===== config.mk =====
export PLATFORM = asap7
export DESIGN_NAME = adc_align_ctrl
export DESIGN_NICKNAME = d
export VERILOG_FILES = /design/src/rtl/adc_align_ctrl_pkg.sv /design/src/rtl/adc_align_ctrl_frame_chk.sv /design/src/rtl/adc_align_ctrl.sv
export SDC_FILE = /design/constraint.sdc
export NUM_CORES = 1
export LEC_CHECK = 0
export BUFFER_PORTS_ARGS = -buffer_cell BUFx2_ASAP7_75t_R
export CAP_MARGIN = 40
export CORE_MARGIN = 1
export CORE_UTILIZATION = 40
export CORNER = BC
export DETAILED_ROUTE_END_ITERATION = 10
export PLACE_DENSITY = 0.71
export SLEW_MARGIN = 20
export SYNTH_ARGS = -nofsm -noshare
export SYNTH_HDL_FRONTEND = slang
export SYNTH_HIERARCHICAL = 1
export SYNTH_MINIMUM_KEEP_SIZE = 0
export SYNTH_SLANG_ARGS = --single-unit
export TNS_END_PERCENT = 20

===== constraint.sdc =====
# times in ps, capacitances in fF
create_clock -name clk -period 304 [get_ports clk]
set_clock_uncertainty 5 [all_clocks]
set_input_delay 45.6 -clock clk [delete_from_list [all_inputs] [get_ports clk]]
set_output_delay 45.6 -clock clk [all_outputs]
set_load 2 [all_outputs]

===== src/rtl/adc_align_ctrl_pkg.sv =====
// Shared definitions for the ADC receiver alignment sequencer: state codes and
// the default deserialised frame pattern used by the receiver.
package adc_align_ctrl_pkg;

  typedef logic [3:0] state_t;

  localparam logic [3:0] S_IDLE    = 4'd0;
  localparam logic [3:0] S_CAL     = 4'd1;
  localparam logic [3:0] S_CAL_WT  = 4'd2;
  localparam logic [3:0] S_DRST    = 4'd3;
  localparam logic [3:0] S_DRST_WT = 4'd4;
  localparam logic [3:0] S_ALIGN   = 4'd5;
  localparam logic [3:0] S_SLIP_WT = 4'd6;
  localparam logic [3:0] S_VERIFY  = 4'd7;
  localparam logic [3:0] S_LOCKED  = 4'd8;
  localparam logic [3:0] S_FAIL    = 4'd9;

  localparam logic [5:0] FRAME_DEFAULT = 6'b111000;

  function automatic int max_int(input int a, input int b);
    return (a > b) ? a : b;
  endfunction

endpackage


===== src/rtl/adc_align_ctrl_frame_chk.sv =====
// Frame word comparator with consecutive good/bad frame counters; the
// sequencer decides when each counter runs, holds or clears.
module adc_align_ctrl_frame_chk
  import adc_align_ctrl_pkg::*;
#(
  parameter logic [5:0] FRAME    = FRAME_DEFAULT,
  parameter int         GOOD_MAX = 256,
  parameter int         BAD_MAX  = 4,
  parameter int         GOOD_W   = 9,
  parameter int         BAD_W    = 3
) (
  input  logic              clk,
  input  logic              rst_n,
  input  logic [5:0]        fr_r,
  input  logic              good_en,
  input  logic              bad_en,
  input  logic              bad_clr,
  output logic              match,
  output logic [GOOD_W-1:0] good_cnt,
  output logic [BAD_W-1:0]  bad_cnt
);

  assign match = (fr_r == FRAME);

  // Both counters saturate at their limits so they can never wrap.
  always_ff @(posedge clk or negedge rst_n) begin
    if (!rst_n) begin
      good_cnt <= '0;
      bad_cnt  <= '0;
    end else begin
      if (!good_en || !match)
        good_cnt <= '0;
      else if (good_cnt != GOOD_W'(GOOD_MAX))
        good_cnt <= good_cnt + 1'b1;

      if (bad_clr || (bad_en && match))
        bad_cnt <= '0;
      else if (bad_en && (bad_cnt != BAD_W'(BAD_MAX)))
        bad_cnt <= bad_cnt + 1'b1;
    end
  end

endmodule


===== src/rtl/adc_align_ctrl.sv =====
// ADC receiver sequencer: IODELAY calibrate/reset, bitslip frame alignment,
// lock verification and loss monitoring. ADC_RECAL_EN adds periodic recalibration.
module adc_align_ctrl
  import adc_align_ctrl_pkg::*;
#(
  parameter logic [5:0] FRAME        = FRAME_DEFAULT,
  parameter int         CAL_WAIT     = 64,
  parameter int         SLIP_WAIT    = 16,
  parameter int         MAX_SLIPS    = 12,
  parameter int         VERIFY_LEN   = 256,
  parameter int         LOSS_THR     = 4,
  parameter int         RECAL_PERIOD = 2**20
) (
  input  logic        clk,
  input  logic        rst_n,
  input  logic        start,
  input  logic [5:0]  fr_r,
  output logic        del_cal,
  output logic        del_rst,
  output logic        bs,
  output logic        locked,
  output logic        failed,
  output logic        loss,
  output logic [15:0] errcnt,
  output logic [3:0]  state
);

  localparam int WAIT_W = $clog2(max_int(CAL_WAIT, SLIP_WAIT) + 1);
  localparam int SLIP_W = $clog2(MAX_SLIPS + 1);
  localparam int GOOD_W = $clog2(VERIFY_LEN + 1);
  localparam int BAD_W  = $clog2(LOSS_THR + 1);

  state_t            state_reg, state_next;
  logic [WAIT_W-1:0] wait_reg, wait_next;
  logic [SLIP_W-1:0] slip_reg, slip_next;
  logic [15:0]       errcnt_next;
  logic              bs_next;
  logic              recal_pulse;
  logic              check_en;
  logic              match;
  logic [GOOD_W-1:0] good_cnt;
  logic [BAD_W-1:0]  bad_cnt;

  adc_align_ctrl_frame_chk #(
    .FRAME    (FRAME),
    .GOOD_MAX (VERIFY_LEN),
    .BAD_MAX  (LOSS_THR),
    .GOOD_W   (GOOD_W),
    .BAD_W    (BAD_W)
  ) u_frame_chk (
    .clk      (clk),
    .rst_n    (rst_n),
    .fr_r     (fr_r),
    .good_en  ((state_reg == S_ALIGN) || (state_reg == S_VERIFY)),
    .bad_en   ((state_reg == S_LOCKED) && check_en),
    .bad_clr  (state_reg != S_LOCKED),
    .match    (match),
    .good_cnt (good_cnt),
    .bad_cnt  (bad_cnt)
  );

`ifdef ADC_RECAL_EN
  localparam int RECAL_W = $clog2(RECAL_PERIOD);
  localparam int SUPP_W  = $clog2(CAL_WAIT + 2);

  logic [RECAL_W-1:0] recal_reg;
  logic [SUPP_W-1:0]  supp_reg;

  // Suppression window covers the pulse cycle plus CAL_WAIT cycles after it.
  always_ff @(posedge clk or negedge rst_n) begin
    if (!rst_n) begin
      recal_reg <= '0;
      supp_reg  <= '0;
    end else if (state_reg != S_LOCKED) begin
      recal_reg <= '0;
      supp_reg  <= '0;
    end else if (recal_pulse) begin
      recal_reg <= '0;
      supp_reg  <= SUPP_W'(CAL_WAIT + 1);
    end else begin
      recal_reg <= recal_reg + 1'b1;
      if (supp_reg != '0)
        supp_reg <= supp_reg - 1'b1;
    end
  end

  assign recal_pulse = (state_reg == S_LOCKED) && (recal_reg == RECAL_W'(RECAL_PERIOD - 1));
  assign check_en    = (supp_reg == '0);
`else
  logic unused_recal;
  assign unused_recal = (RECAL_PERIOD != 0);
  assign recal_pulse  = 1'b0;
  assign check_en     = 1'b1;
`endif

  always_comb begin
    state_next  = state_reg;
    wait_next   = '0;
    slip_next   = slip_reg;
    errcnt_next = errcnt;
    bs_next     = 1'b0;
    if (!start) begin
      state_next = S_IDLE;
    end else begin
      case (state_reg)
        S_IDLE: begin
          state_next  = S_CAL;
          errcnt_next = '0;
        end
        S_CAL:
          state_next = S_CAL_WT;
        S_CAL_WT:
          if (wait_reg == WAIT_W'(CAL_WAIT - 1)) state_next = S_DRST;
          else                                   wait_next  = wait_reg + 1'b1;
        S_DRST: begin
          state_next = S_DRST_WT;
          slip_next  = '0;
        end
        S_DRST_WT:
          if (wait_reg == WAIT_W'(CAL_WAIT - 1)) begin
            state_next = S_ALIGN;
            slip_next  = '0;
          end else begin
            wait_next = wait_reg + 1'b1;
          end
        S_ALIGN:
          if (match) begin
            state_next = S_VERIFY;
          end else if (slip_reg == SLIP_W'(MAX_SLIPS)) begin
            state_next = S_FAIL;
          end else begin
            state_next = S_SLIP_WT;
            slip_next  = slip_reg + 1'b1;
            bs_next    = 1'b1;
          end
        S_SLIP_WT:
          if (wait_reg == WAIT_W'(SLIP_WAIT - 1)) state_next = S_ALIGN;
          else                                    wait_next  = wait_reg + 1'b1;
        // good_cnt already includes the matching frame seen in ALIGN.
        S_VERIFY:
          if (!match)                                   state_next = S_ALIGN;
          else if (good_cnt == GOOD_W'(VERIFY_LEN - 1)) state_next = S_LOCKED;
        S_LOCKED:
          if (check_en && !match) begin
            if (errcnt != 16'hFFFF)
              errcnt_next = errcnt + 16'd1;
            if (bad_cnt == BAD_W'(LOSS_THR - 1)) begin
              state_next = S_ALIGN;
              slip_next  = '0;
            end
          end
        S_FAIL: ;
        default:
          state_next = S_IDLE;
      endcase
    end
  end

  // Outputs are registered from the next state so they line up with the state they describe.
  always_ff @(posedge clk or negedge rst_n) begin
    if (!rst_n) begin
      state_reg <= S_IDLE;
      wait_reg  <= '0;
      slip_reg  <= '0;
      errcnt    <= '0;
      del_cal   <= 1'b0;
      del_rst   <= 1'b0;
      bs        <= 1'b0;
      locked    <= 1'b0;
      failed    <= 1'b0;
      loss      <= 1'b0;
    end else begin
      state_reg <= state_next;
      wait_reg  <= wait_next;
      slip_reg  <= slip_next;
      errcnt    <= errcnt_next;
      del_cal   <= (state_next == S_CAL) || (recal_pulse && (state_next == S_LOCKED));
      del_rst   <= (state_next == S_DRST);
      bs        <= bs_next;
      locked    <= (state_next == S_LOCKED);
      failed    <= (state_next == S_FAIL);
      loss      <= (state_reg == S_LOCKED) && (state_next == S_ALIGN);
    end
  end

  assign state = state_reg;

endmodule


After elaboration in Yosys (flattened, before gate mapping)
Index checks and enable logic that the tools add are counted.
{ "op_classes": {"n_addsub": 5, "n_eq_ne": 30, "mux": 32, "n_reduce_logical": 16} }
{ "ops": {"columns": ["cell", "count"], "rows": [
  ["4-bit 2-to-1 mux", 15],
  ["4-bit case mux with 10 select lines", 1],
  ["16-bit 2-to-1 mux", 2],
  ["16-bit case mux with 2 select lines", 1],
  ["7-bit 2-to-1 mux", 3],
  ["4-bit by 3-bit equality test with 1-bit output (second input constant)", 5],
  ["4-bit equality test (second input constant)", 5],
  ["9-bit 2-to-1 mux", 2],
  ["16-bit by 1-bit adder with 16-bit output (second input constant)", 1],
  ["16-bit != test (second input constant)", 1],
  ["4-bit case mux with 4 select lines", 1],
  ["7-bit case mux with 2 select lines", 1],
  ["4-bit by 2-bit equality test with 1-bit output (second input constant)", 3],
  ["9-bit by 1-bit adder with 9-bit output (second input constant)", 1],
  ["9-bit by 8-bit equality test with 1-bit output (second input constant)", 1],
  ["9-bit != test (second input constant)", 1],
  ["4-bit by 1-bit equality test with 1-bit output (second input constant)", 2],
  ["2-bit != test (second input constant)", 4],
  ["7-bit by 1-bit adder with 7-bit output (second input constant)", 1],
  ["7-bit by 4-bit equality test with 1-bit output (second input constant)", 1],
  ["7-bit by 6-bit equality test with 1-bit output (second input constant)", 1],
  ["7-bit AND reduction", 1],
  ["6-bit equality test (second input constant)", 1],
  ["3-bit 2-to-1 mux", 2],
  ["other kinds (15)", 26]
]} }
{ "totals": {"reg_bits": 49, "inputBits": 9, "output_inout_bits": 26, "elab_cells": 95} }

Logic depth before layout (Yosys ltp)
Gate-level depths: netlist of the first run.
{ "logic_depth": {"word_depth": 7, "ltp_mapped": 10, "mapped_depth_nobuf": 9} }

Cells and area by module
Netlist of the first run, hierarchy kept.
{ "modules_own_cells": {"columns": ["module", "instances", "cells_each", "area_per_inst_um2", "seq_area_each_um2"], "rows": [
  ["adc_align_ctrl", 1, 262, 33.782, 14.026],
  ["adc_align_ctrl_frame_chk", 1, 73, 9.769, 4.549]
]} }

Worst setup path after synthesis of the first run
OpenSTA, ideal clock, no wires.
{ "synth_path": {"kind": "input -> register", "from": "in fr_r[3]", "to": "reg errcnt[12]", "setup_time_ps": 14.6, "arrival_ps": 231.4, "t_required_ps": 284.4, "path_slack_ps": 53.0, "path_stages": 10, "path_buffers": 1, "cell_sequence": "NAND2x1 -> OR5x1 -> INVx3 -> INVx1 -> OA211x2 -> BUFx2 -> OA21x2 -> AND2x4 -> AND5x1 -> AO21x2"} }
{ "synth_between": {"elab_chain_len": 3} }
{ "synth_rtl": {"columns": ["element", "line", "source"], "rows": [
  ["start: declaration", "adc_align_ctrl.sv:17", "input logic [5:0] fr_r,"],
  ["6-bit equality test", "adc_align_ctrl_frame_chk.sv:23", "assign match = (fr_r == FRAME);"],
  ["via match", "adc_align_ctrl.sv:40", "logic match;"],
  ["2-bit != test (no line)", null, null],
  ["4-bit AND reduction (no line)", null, null],
  ["end signal: assignment", "adc_align_ctrl.sv:176", "errcnt <= errcnt_next;"],
  ["end: declaration", "adc_align_ctrl.sv:24", "output logic [15:0] errcnt,"]
]} }
The timed path passes the listed nets, and every way through them passes these cells.
A chain may end at the register's enable or synchronous reset.

Final worst setup path of the first run
{ "layout_path": {"from": "reg errcnt[0]", "to": "reg errcnt[11]"} }
{ "layout_between": {"elab_chain_len": 4, "elab_cells_between_ends": 7, "cone_classes": "add/sub (1); eq/ne (2); mux (3); reduce/logical (1)"} }
{ "layout_rtl": {"columns": ["element", "line", "source"], "rows": [
  ["16-bit by 1-bit adder with 16-bit output", "adc_align_ctrl.sv:146", "errcnt_next = errcnt + 16'd1;"],
  ["16-bit 2-to-1 mux", "adc_align_ctrl.sv:145", "if (errcnt != 16'hFFFF)"],
  ["16-bit 2-to-1 mux", "adc_align_ctrl.sv:144", "if (check_en && !match) begin"],
  ["16-bit case mux with 2 select lines", "adc_align_ctrl.sv:105", "case (state_reg)"]
]} }
Several ways; a longest one is shown, not always the timed one. The select of a mux whose other input is x is not followed.

==> results of run 1 <==
-- worst paths after layout --
path,startpoint,to,slack (ps)
setup / recovery,errcnt[0],errcnt[11],62
hold / removal,start,loss,18
setup reg to reg,errcnt[0],errcnt[11],62
hold reg to reg,errcnt[15],errcnt[15],41
max in group asynchronous,rst_n,slip_reg[0],235
min in group asynchronous,rst_n,errcnt[8],24
-- worst reg2reg max path: stages, from the launching register on --
cell         delay, ps
DFFASRHQNx1         61
OR4x2               44
OR4x2               44
OAI21x1             39
OA21x2              27
AO21x1              12
-- area by class of cell --
cell class                      count  area (µm²)
Fill cell                         581       55.71
Sequential cell                    49       18.57
Timing Repair Buffer               38       2.829
Clock buffer                        8      0.9477
Tie cell                           49       2.143
Multi-Input combinational cell    213       21.27
Tap cell                           76       2.216
Inverter                           59       2.683
-- metal layers --
layer	GRT usage, %	up-vias
M7	0	-
M6	0	0
M5	1.579	0
M4	2.026	14
M3	13.11	172
M2	16.35	1798
M1	-	1259
-- power breakdown --
group | switching, mW | leakage (nW) | internal [mW]
Sequential | 0.0125 | 4.91 | 0.162
Clock | 0.0790 | 0.750 | 0.0746
Combinational | 0.114 | 20.1 | 0.0961
Total | 0.205 | 25.8 | 0.333
-- cells by family (layout without fill, tap and decap cells) --
family,Yosys count,after routing,synth area share (%)
xor gates and xnor gates,6,6,2.243
and+or+nand+nor,140,140,31.00
AOI/OAI and AO/OA,67,67,15.60
buffers and inverters,71,105,8.303
other,2,49,0.2009
DFF,49,49,42.65
-- cells in the final DEF, fill, tap and decap left out, drive strengths merged, types with 5 or more instances in the layout --
master,Yosys,routed
DFFASRHQN,49,49
AO21,30,30
OR3,15,15
AND3,38,38
AND4,14,14
INV,59,59
OR2,7,7
OR4,13,13
OAI21,5,5
NOR2,15,15
AND2,15,15
BUF,12,46
TIEHI,2,49
OR5,7,7
NAND2,11,11
AOI21,5,5
OA21,18,18
-- stage by stage --
stage | hold slack (ps) | cell area [µm²] | total power [mW] | worst slack (ps) | util (%)
2_1_floorplan | 23.70 | 45.61 | 0.3561 | 52.98 | -
3_3_place_gp | 39.14 | 49.72 | 0.3870 | 39.59 | 46.74
3_5_place_dp | 40.53 | 49.72 | 0.3888 | 35.74 | 46.74
4_1_cts | 17.02 | 50.67 | 0.5394 | 64.54 | 47.63
5_1_grt | 16.25 | 50.67 | 0.5549 | 56.73 | 47.63
6_report | 18.12 | 50.67 | 0.5380 | 61.68 | 47.63
-- cell usage after synthesis, types with 2 or more instances --
cell type    count  area [µm²]
OR2x2            6      0.5249
OR3x1           11      0.9623
AND2x4           2      0.2916
AND4x1          11       1.123
DFFASRHQNx1     49       18.57
OR4x2            4      0.4666
AO21x1          28       2.449
AND5x1           3      0.3499
XOR2x2           4      0.6415
OR4x1            9      0.9185
AO32x1           3      0.3499
OA21x2          18       1.837
OR3x4            4      0.5249
BUFx3            4      0.3499
NAND2x1         11      0.9623
INVx3            2      0.1458
AO21x2           2      0.2041
NOR3x1           2      0.3208
OA211x2          4      0.4666
NOR2x1          15       1.312
OAI21x1          5      0.5832
OR5x1            7      0.8165
INVx2            3      0.1750
BUFx2            8      0.5832
AOI21x1          5      0.5832
AND3x1          38       3.324
INVx1           54       2.362
TIEHIx1          2     0.08748
AND4x2           3      0.3499
AND2x2          13       1.137
==> results.md, run 1 <==
Outcome:
- The flow ran to the end, and the final reports show no timing, DRC or antenna violations.

Setup path:
- Broken down by cell family, the worst path's largest delay share belongs to simple AND/OR/NAND/NOR gates.
- By instance count, the cell type seen most on the critical path is OR4x2.
- The slowest stage of the critical path is the DFFASRHQNx1 cell.
- The largest incremental delay on the critical path is roughly 61 ps.
- The maximum fanout count along the critical path is 13.
- The type of origin of the critical path is a flip-flop.
- The number of buffer and inverter instances along the worst setup path is 0.
- The data arrival time of the critical path is between 200 and 300 ps.
- The start-to-end type of the worst setup path is reg -> reg.
- At the worst endpoint, the required time is roughly 330 ps.
- Walking the worst path, the cells encountered are OR4x2, OR4x2, OAI21x1, OA21x2, AO21x1.
- Counting cells, the worst reg-to-reg path comes to 5.
- The worst setup path is captured at a flip-flop.
- The number of gates on the worst path with buffers counted is 5.

Detailed routing:
- The detail-routed via count per cell is 6.591.
- The detailed router finished its first iteration with a little over 90 violations.
- The length of routed wiring on M2 is 333 µm.
- The post-detailed-route wirelength per cell is around 1.7 µm.
- The DRC violation count after routing is 0.
- The M4 routed wirelength is between 70 and 80 µm.
- After detailed routing, no signal wire sits above M5.
- The number of search-and-repair iterations in the first detailed-routing pass is 4.
- The total M3 wirelength after detailed routing is approximately 400 µm.
- The overall via count from detail_route is roughly 3200.
- The final layout contains routed wiring with a total length of around 830 µm.
- The number of nets still failing antenna checks after routing is 0.

STA:
- Adding up every negative setup slack in the final design gives 0 ps.
- The worst slew margin relative to its limit is between 40% and 50%.
- The transition at the pin with the smallest max-transition slack is around 160 ps.
- Setup repair after global routing left no endpoint under its margin.
- The time the worst path needs with I/O delays and setup is about 240 ps.
- The period utilization is roughly four fifths.
- Derived from the worst setup path, the maximum achievable clock frequency is just over 4000 MHz.
- The final count of pins violating max slew is 0.
- The hold violation count in the final report came to 0.
- Setup violations remaining at the end of the flow were counted as 0.

Yosys:
- The fraction of registers with async set or reset after synthesis is between 90% and 100%.
- The count of state elements after synthesis is around 50.
- In this run the cell area of the synthesized design comes to about 44 µm².
- After synthesis, the netlist uses 35 different library cells.
- The synthesized area divided by synthesized cell count is roughly 0.13 µm².
- For this run, the leading register cell type out of synthesis is DFFASRHQNx1.
- The portion of the post-synthesis area used by sequential elements is 42.65%.
- The gate count of the mapped netlist is ~340.
- The number of warnings issued by yosys is 33.

Final layout:
- The repair_antennas step left the layout with diodes totalling 0.
- Once layout is complete, the cells apart from fillers number between 400 and 500.
- The flip-flop count of the largest register, all copies and words added is 16.
- The net count of the finished layout is 424.
- The area growth from synthesis to layout is 16.34%.
- The post-route netlist has between 20% and 30% of its cells at a drive strength greater than 1.

Clock network:
- TritonCTS built the clock tree.
- The post-cts repair resize count is 0.
- Clock latency on the worst-skew pair, taken at its later pin, is about 42 ps.
- The total number of H-tree levels is 2.
- The number of clock buffers added by TritonCTS is 5.
- After clock tree synthesis, the clock-pin slew on the worst setup and hold paths is between 30 and 40 ps.
- Clock tree synthesis found a total of 49 sinks.
- The number of buffers added to fix hold violations after cts is 0.
- The number of post-CTS setup repair buffers is 0.
- Counting along the longest clock path gives a buffer depth of 2.
- CTS placed an instance of BUFx2 at the clock tree root.

Floorplan:
- The total area inside the core boundary comes to between 100 and 150 µm².
- The overall die width is around 12 µm.
- Once the floorplan was initialized, standard cells occupied roughly two fifths of the core.
- In this run the count of I/O pins placed on the die edge is 35.
- After floorplanning, the core was divided into 38 placement rows.
- From bottom edge to top edge, the die measures 12.43 µm.
- The floorplan step defined a die boundary enclosing around 150 µm².

Placed design:
- The number of cells in the design after placement is slightly below 500.
- During placement, the flow inserted port buffers numbering 34.
- Detailed placement ended at an HPWL of roughly 620 µm.
- The final weighted congestion in routability-driven placement is approximately 0.56.

GRT:
- The total track usage is around 6.7%.
- The via count of the first global-routing pass is around 3000.
- Entering global routing, the biggest net connects 50 pins.
- The first global-routing pass estimated roughly 1.4 mm of wire.
- The total grt overflow is 0.

Min path:
- The worst hold path passes through 2 cells.
- The type of the most critical hold path is in -> reg.

Run:
- Max-cap violations in this run came to 0.

Power:
- For this design the static power due to leakage is 25.79 nW.
- For this design the ratio of total power to cell area is around 11000 nW/µm².
- The maximum vdd ir drop is 3.556 mV.
Power figures use the tool's default switching activity.
==> inputs of run 2 (changes only) <==
==> constraint.sdc (replaced) <==
# times in ps, capacitances in fF
create_clock -name clk -period 240 [get_ports clk]
set_clock_uncertainty 5 [all_clocks]
set_input_delay 36 -clock clk [delete_from_list [all_inputs] [get_ports clk]]
set_output_delay 36 -clock clk [all_outputs]
set_load 2 [all_outputs]
==> results.md, run 2 (synthesis gave the netlist of run 1 again) <==
Final layout:
- The fraction of final layout cells with drive strength greater than 1 is 30.57% (+3.4 points).
- The sequential cell area in the final layout was 18.57 µm² (unchanged).
- The number of inserted diodes is 0 (unchanged).
- The flip-flop count of the largest register, all copies and words added is 16 (unchanged).
- The net count of the finished layout is 443 (+4.5%).
- In the layout the commonest cells are INVx1, DFFASRHQNx1, TIEHIx1.
- The filler cell count in the final layout is 583 (+0.34%).
- The number of non-filler instances in the completed layout is 511 (+3.9%).
- The relative area change from synthesis to final layout is 19.75%.
- The multi-input logic area is 21.27 µm² (unchanged).
- The utilization after layout came to 49.03% (+1.4 points).
- The most common library cell in the layout ignoring fill and taps is INVx1.

Setup path:
- The data arrival time of the critical path is 257 ps (-12 ps).
- Walking the worst path, the cells encountered are OR4x2, OR4x2, OAI21x1, AND2x2, AO21x1.
- The critical path's slowest cell is DFFASRHQNx1.
- The reg-to-reg critical path endpoint is errcnt[0].
- The type of origin of the critical path is a flip-flop.
- The start-to-end type of the worst setup path is reg -> reg.
- The worst setup path is captured at a flip-flop.
- The maximum fanout count along the critical path is 13 (unchanged).
- The largest incremental delay on the critical path is 55 ps (-6 ps).
- The reg-to-reg setup timing slack is 7 ps (-54 ps).
- On the critical path the largest part of the delay comes from simple AND/OR/NAND/NOR gates.
- The number of buffer and inverter instances along the worst setup path is 0 (unchanged).
- The endpoint required time on the critical path is 264 ps (-66 ps).
- The number of gates on the worst path with buffers counted came to 5 (unchanged).
- The most numerous cell on the critical path is OR4x2.
- In this run the critical register-to-register path is launched from errcnt[2].
- The logic depth of the worst register-to-register path was 5 (unchanged).

Floorplan:
- The vertical extent of the die came to 12.43 µm (unchanged).
- The number of rows created at floorplan is 38 (unchanged).
- The overall die width is 12.43 µm (unchanged).
- The die area is 154.6 µm² (unchanged).
- The core box area was 106.4 µm² (unchanged).
- The initial core utilization is 40.94% (unchanged).
- The total I/O pin count came to 35 (unchanged).

Power:
- The maximum vdd ir drop came to 3.556 mV (about the same).
- The areal power density over the cells is 12590 nW/µm² (+19%).
- The static leakage power came to 28.24 nW (+9.5%).

STA:
- The hold violation count in the final report is 0 (unchanged).
- The time the worst path needs with I/O delays and setup was 232.5 ps (-9.780 ps).
- The transition at the pin with the smallest max-transition slack came to 157.8 ps (-4.320 ps).
- The worst slew margin relative to its limit is 50.68% (+1.3 points).
- The total of endpoints with negative setup slack in the final report was 0 (unchanged).
- The final count of pins violating max slew is 0 (unchanged).
- Setup repair after global routing left no endpoint under its margin.
- The summed negative setup slack over all endpoints is 0 ps (unchanged).
- The upper clock frequency limit was 4300 MHz (+4.2%).
- The period utilization is 96.89% (+17 points).

Min path:
- In this run the most critical hold path is launched from start.
- The path with the worst hold slack has its endpoint at loss.
- The hold path depth is 2 (unchanged).
- The path class of the tightest hold or removal check is in -> reg.

Clock network:
- The CTS clock-pin slew for the worst setup and hold paths is 36 ps (+2 ps).
- The total number of H-tree levels is 2 (unchanged).
- The number of buffers between clock root and the deepest sink was 2 (unchanged).
- The clock tree from TritonCTS is done.
- The clock latency of the later-clocked register in the worst-skew pair is 44 ps (+2 ps).
- The number of buffers added to fix hold violations after cts came to 0 (unchanged).
- The root buffer cell chosen for the clock tree is BUFx2.
- The number of post-CTS setup repair buffers was 0 (unchanged).
- The number of sinks handled by clock tree synthesis is 49 (unchanged).
- The clock buffer count from CTS is 5 (unchanged).
- The post-cts repair resize count came to 0 (unchanged).

Placed design:
- The detailed-placement wirelength estimate came to 622.1 µm (+0.74%).
- The number of cells in the design after placement is 503 (+3.9%).
- The number of port buffers is 34 (unchanged).
- The final weighted congestion in routability-driven placement was 0.5518 (-1.8%).

Detailed routing:
- The DRC violation count after routing is 0 (unchanged).
- The detail-routed via count per cell was 6.446 (-2.2%).
- The number of search-and-repair iterations in the first detailed-routing pass was 3 (-1).
- The number of DRC markers in iteration 0 is 51 (-44%).
- The overall via count from detail_route is 3294 (+1.6%).
- The routed wire length is 830 µm (+0.12%).
- The post-detailed-route wirelength per cell is 1.624 µm (-3.6%).
- The number of nets still failing antenna checks after routing is 0 (unchanged).

Outcome:
- The run finished with clean final reports.

GRT:
- The via count of the first global-routing pass was 3105 (+3.5%).
- The pin count of the biggest net entering global routing is 50 (unchanged).
- The total track usage came to 6.790% (+0.045 points).
- The total grt overflow was 0 (unchanged).
- The global-route wire length before repair is 1.393 mm (+1.5%).

Run:
- The total of max-cap violations is 0 (unchanged).
## run 2: cell count changes in the layout (fill, tap and decap cells not counted), sizes merged
cell	change
BUF	+17
INV	+2
## run 2: worst max-delay path by stage
stage,startpoint,to,slack [ps]
2_1_floorplan,fr_r[3],errcnt[12],5
3_3_place_gp,fr_r[3],errcnt[12],13
3_5_place_dp,fr_r[3],errcnt[12],12
4_1_cts,errcnt[2],errcnt[0],9
5_1_grt,errcnt[2],errcnt[0],3
6_report,errcnt[2],errcnt[0],7
## run 2: area by class of cell
| type | count | area share (%) |
|---|---|---|
| Inverter | 59 | 5.172 |
| Timing Repair Buffer | 57 | 8.722 |
| Tap cell | 76 | 4.249 |
| Tie cell | 49 | 4.110 |
| Clock buffer | 6 | 1.034 |
| Multi-Input combinational cell | 213 | 40.79 |
| Clock inverter | 2 | 0.3075 |
| Sequential cell | 49 | 35.62 |
## run 2: metal layers
layer / track usage (%) / vias up / routed length, µm
M1: - / 1297 / -
M7: 0 / - / 0
M4: 2.026 / 20 / 78
M2: 16.18 / 1799 / 336
M6: 0 / 0 / 0
M3: 13.31 / 178 / 396
M5: 1.742 / 0 / 19
## run 2: power breakdown
group | internal (mW) | switching [mW]
sequential | 0.205 | 0.0171
combinational | 0.131 | 0.145
clock | 0.0529 | 0.105
## run 2: through the flow
| stage | area [µm²] | hold WS (ps) | power, mW | setup slack, ps |
|---|---|---|---|---|
| 6_report | 52.15 | 9.541 | 0.6567 | 7.464 |
| 2_1_floorplan | 45.62 | 14.10 | 0.4511 | 5.467 |
| 5_1_grt | 52.15 | 7.605 | 0.6809 | 3.181 |
| 3_5_place_dp | 51.45 | 39.67 | 0.5033 | 11.83 |
| 3_3_place_gp | 51.45 | 38.95 | 0.5021 | 13.46 |
| 4_1_cts | 52.15 | 8.293 | 0.6574 | 8.658 |
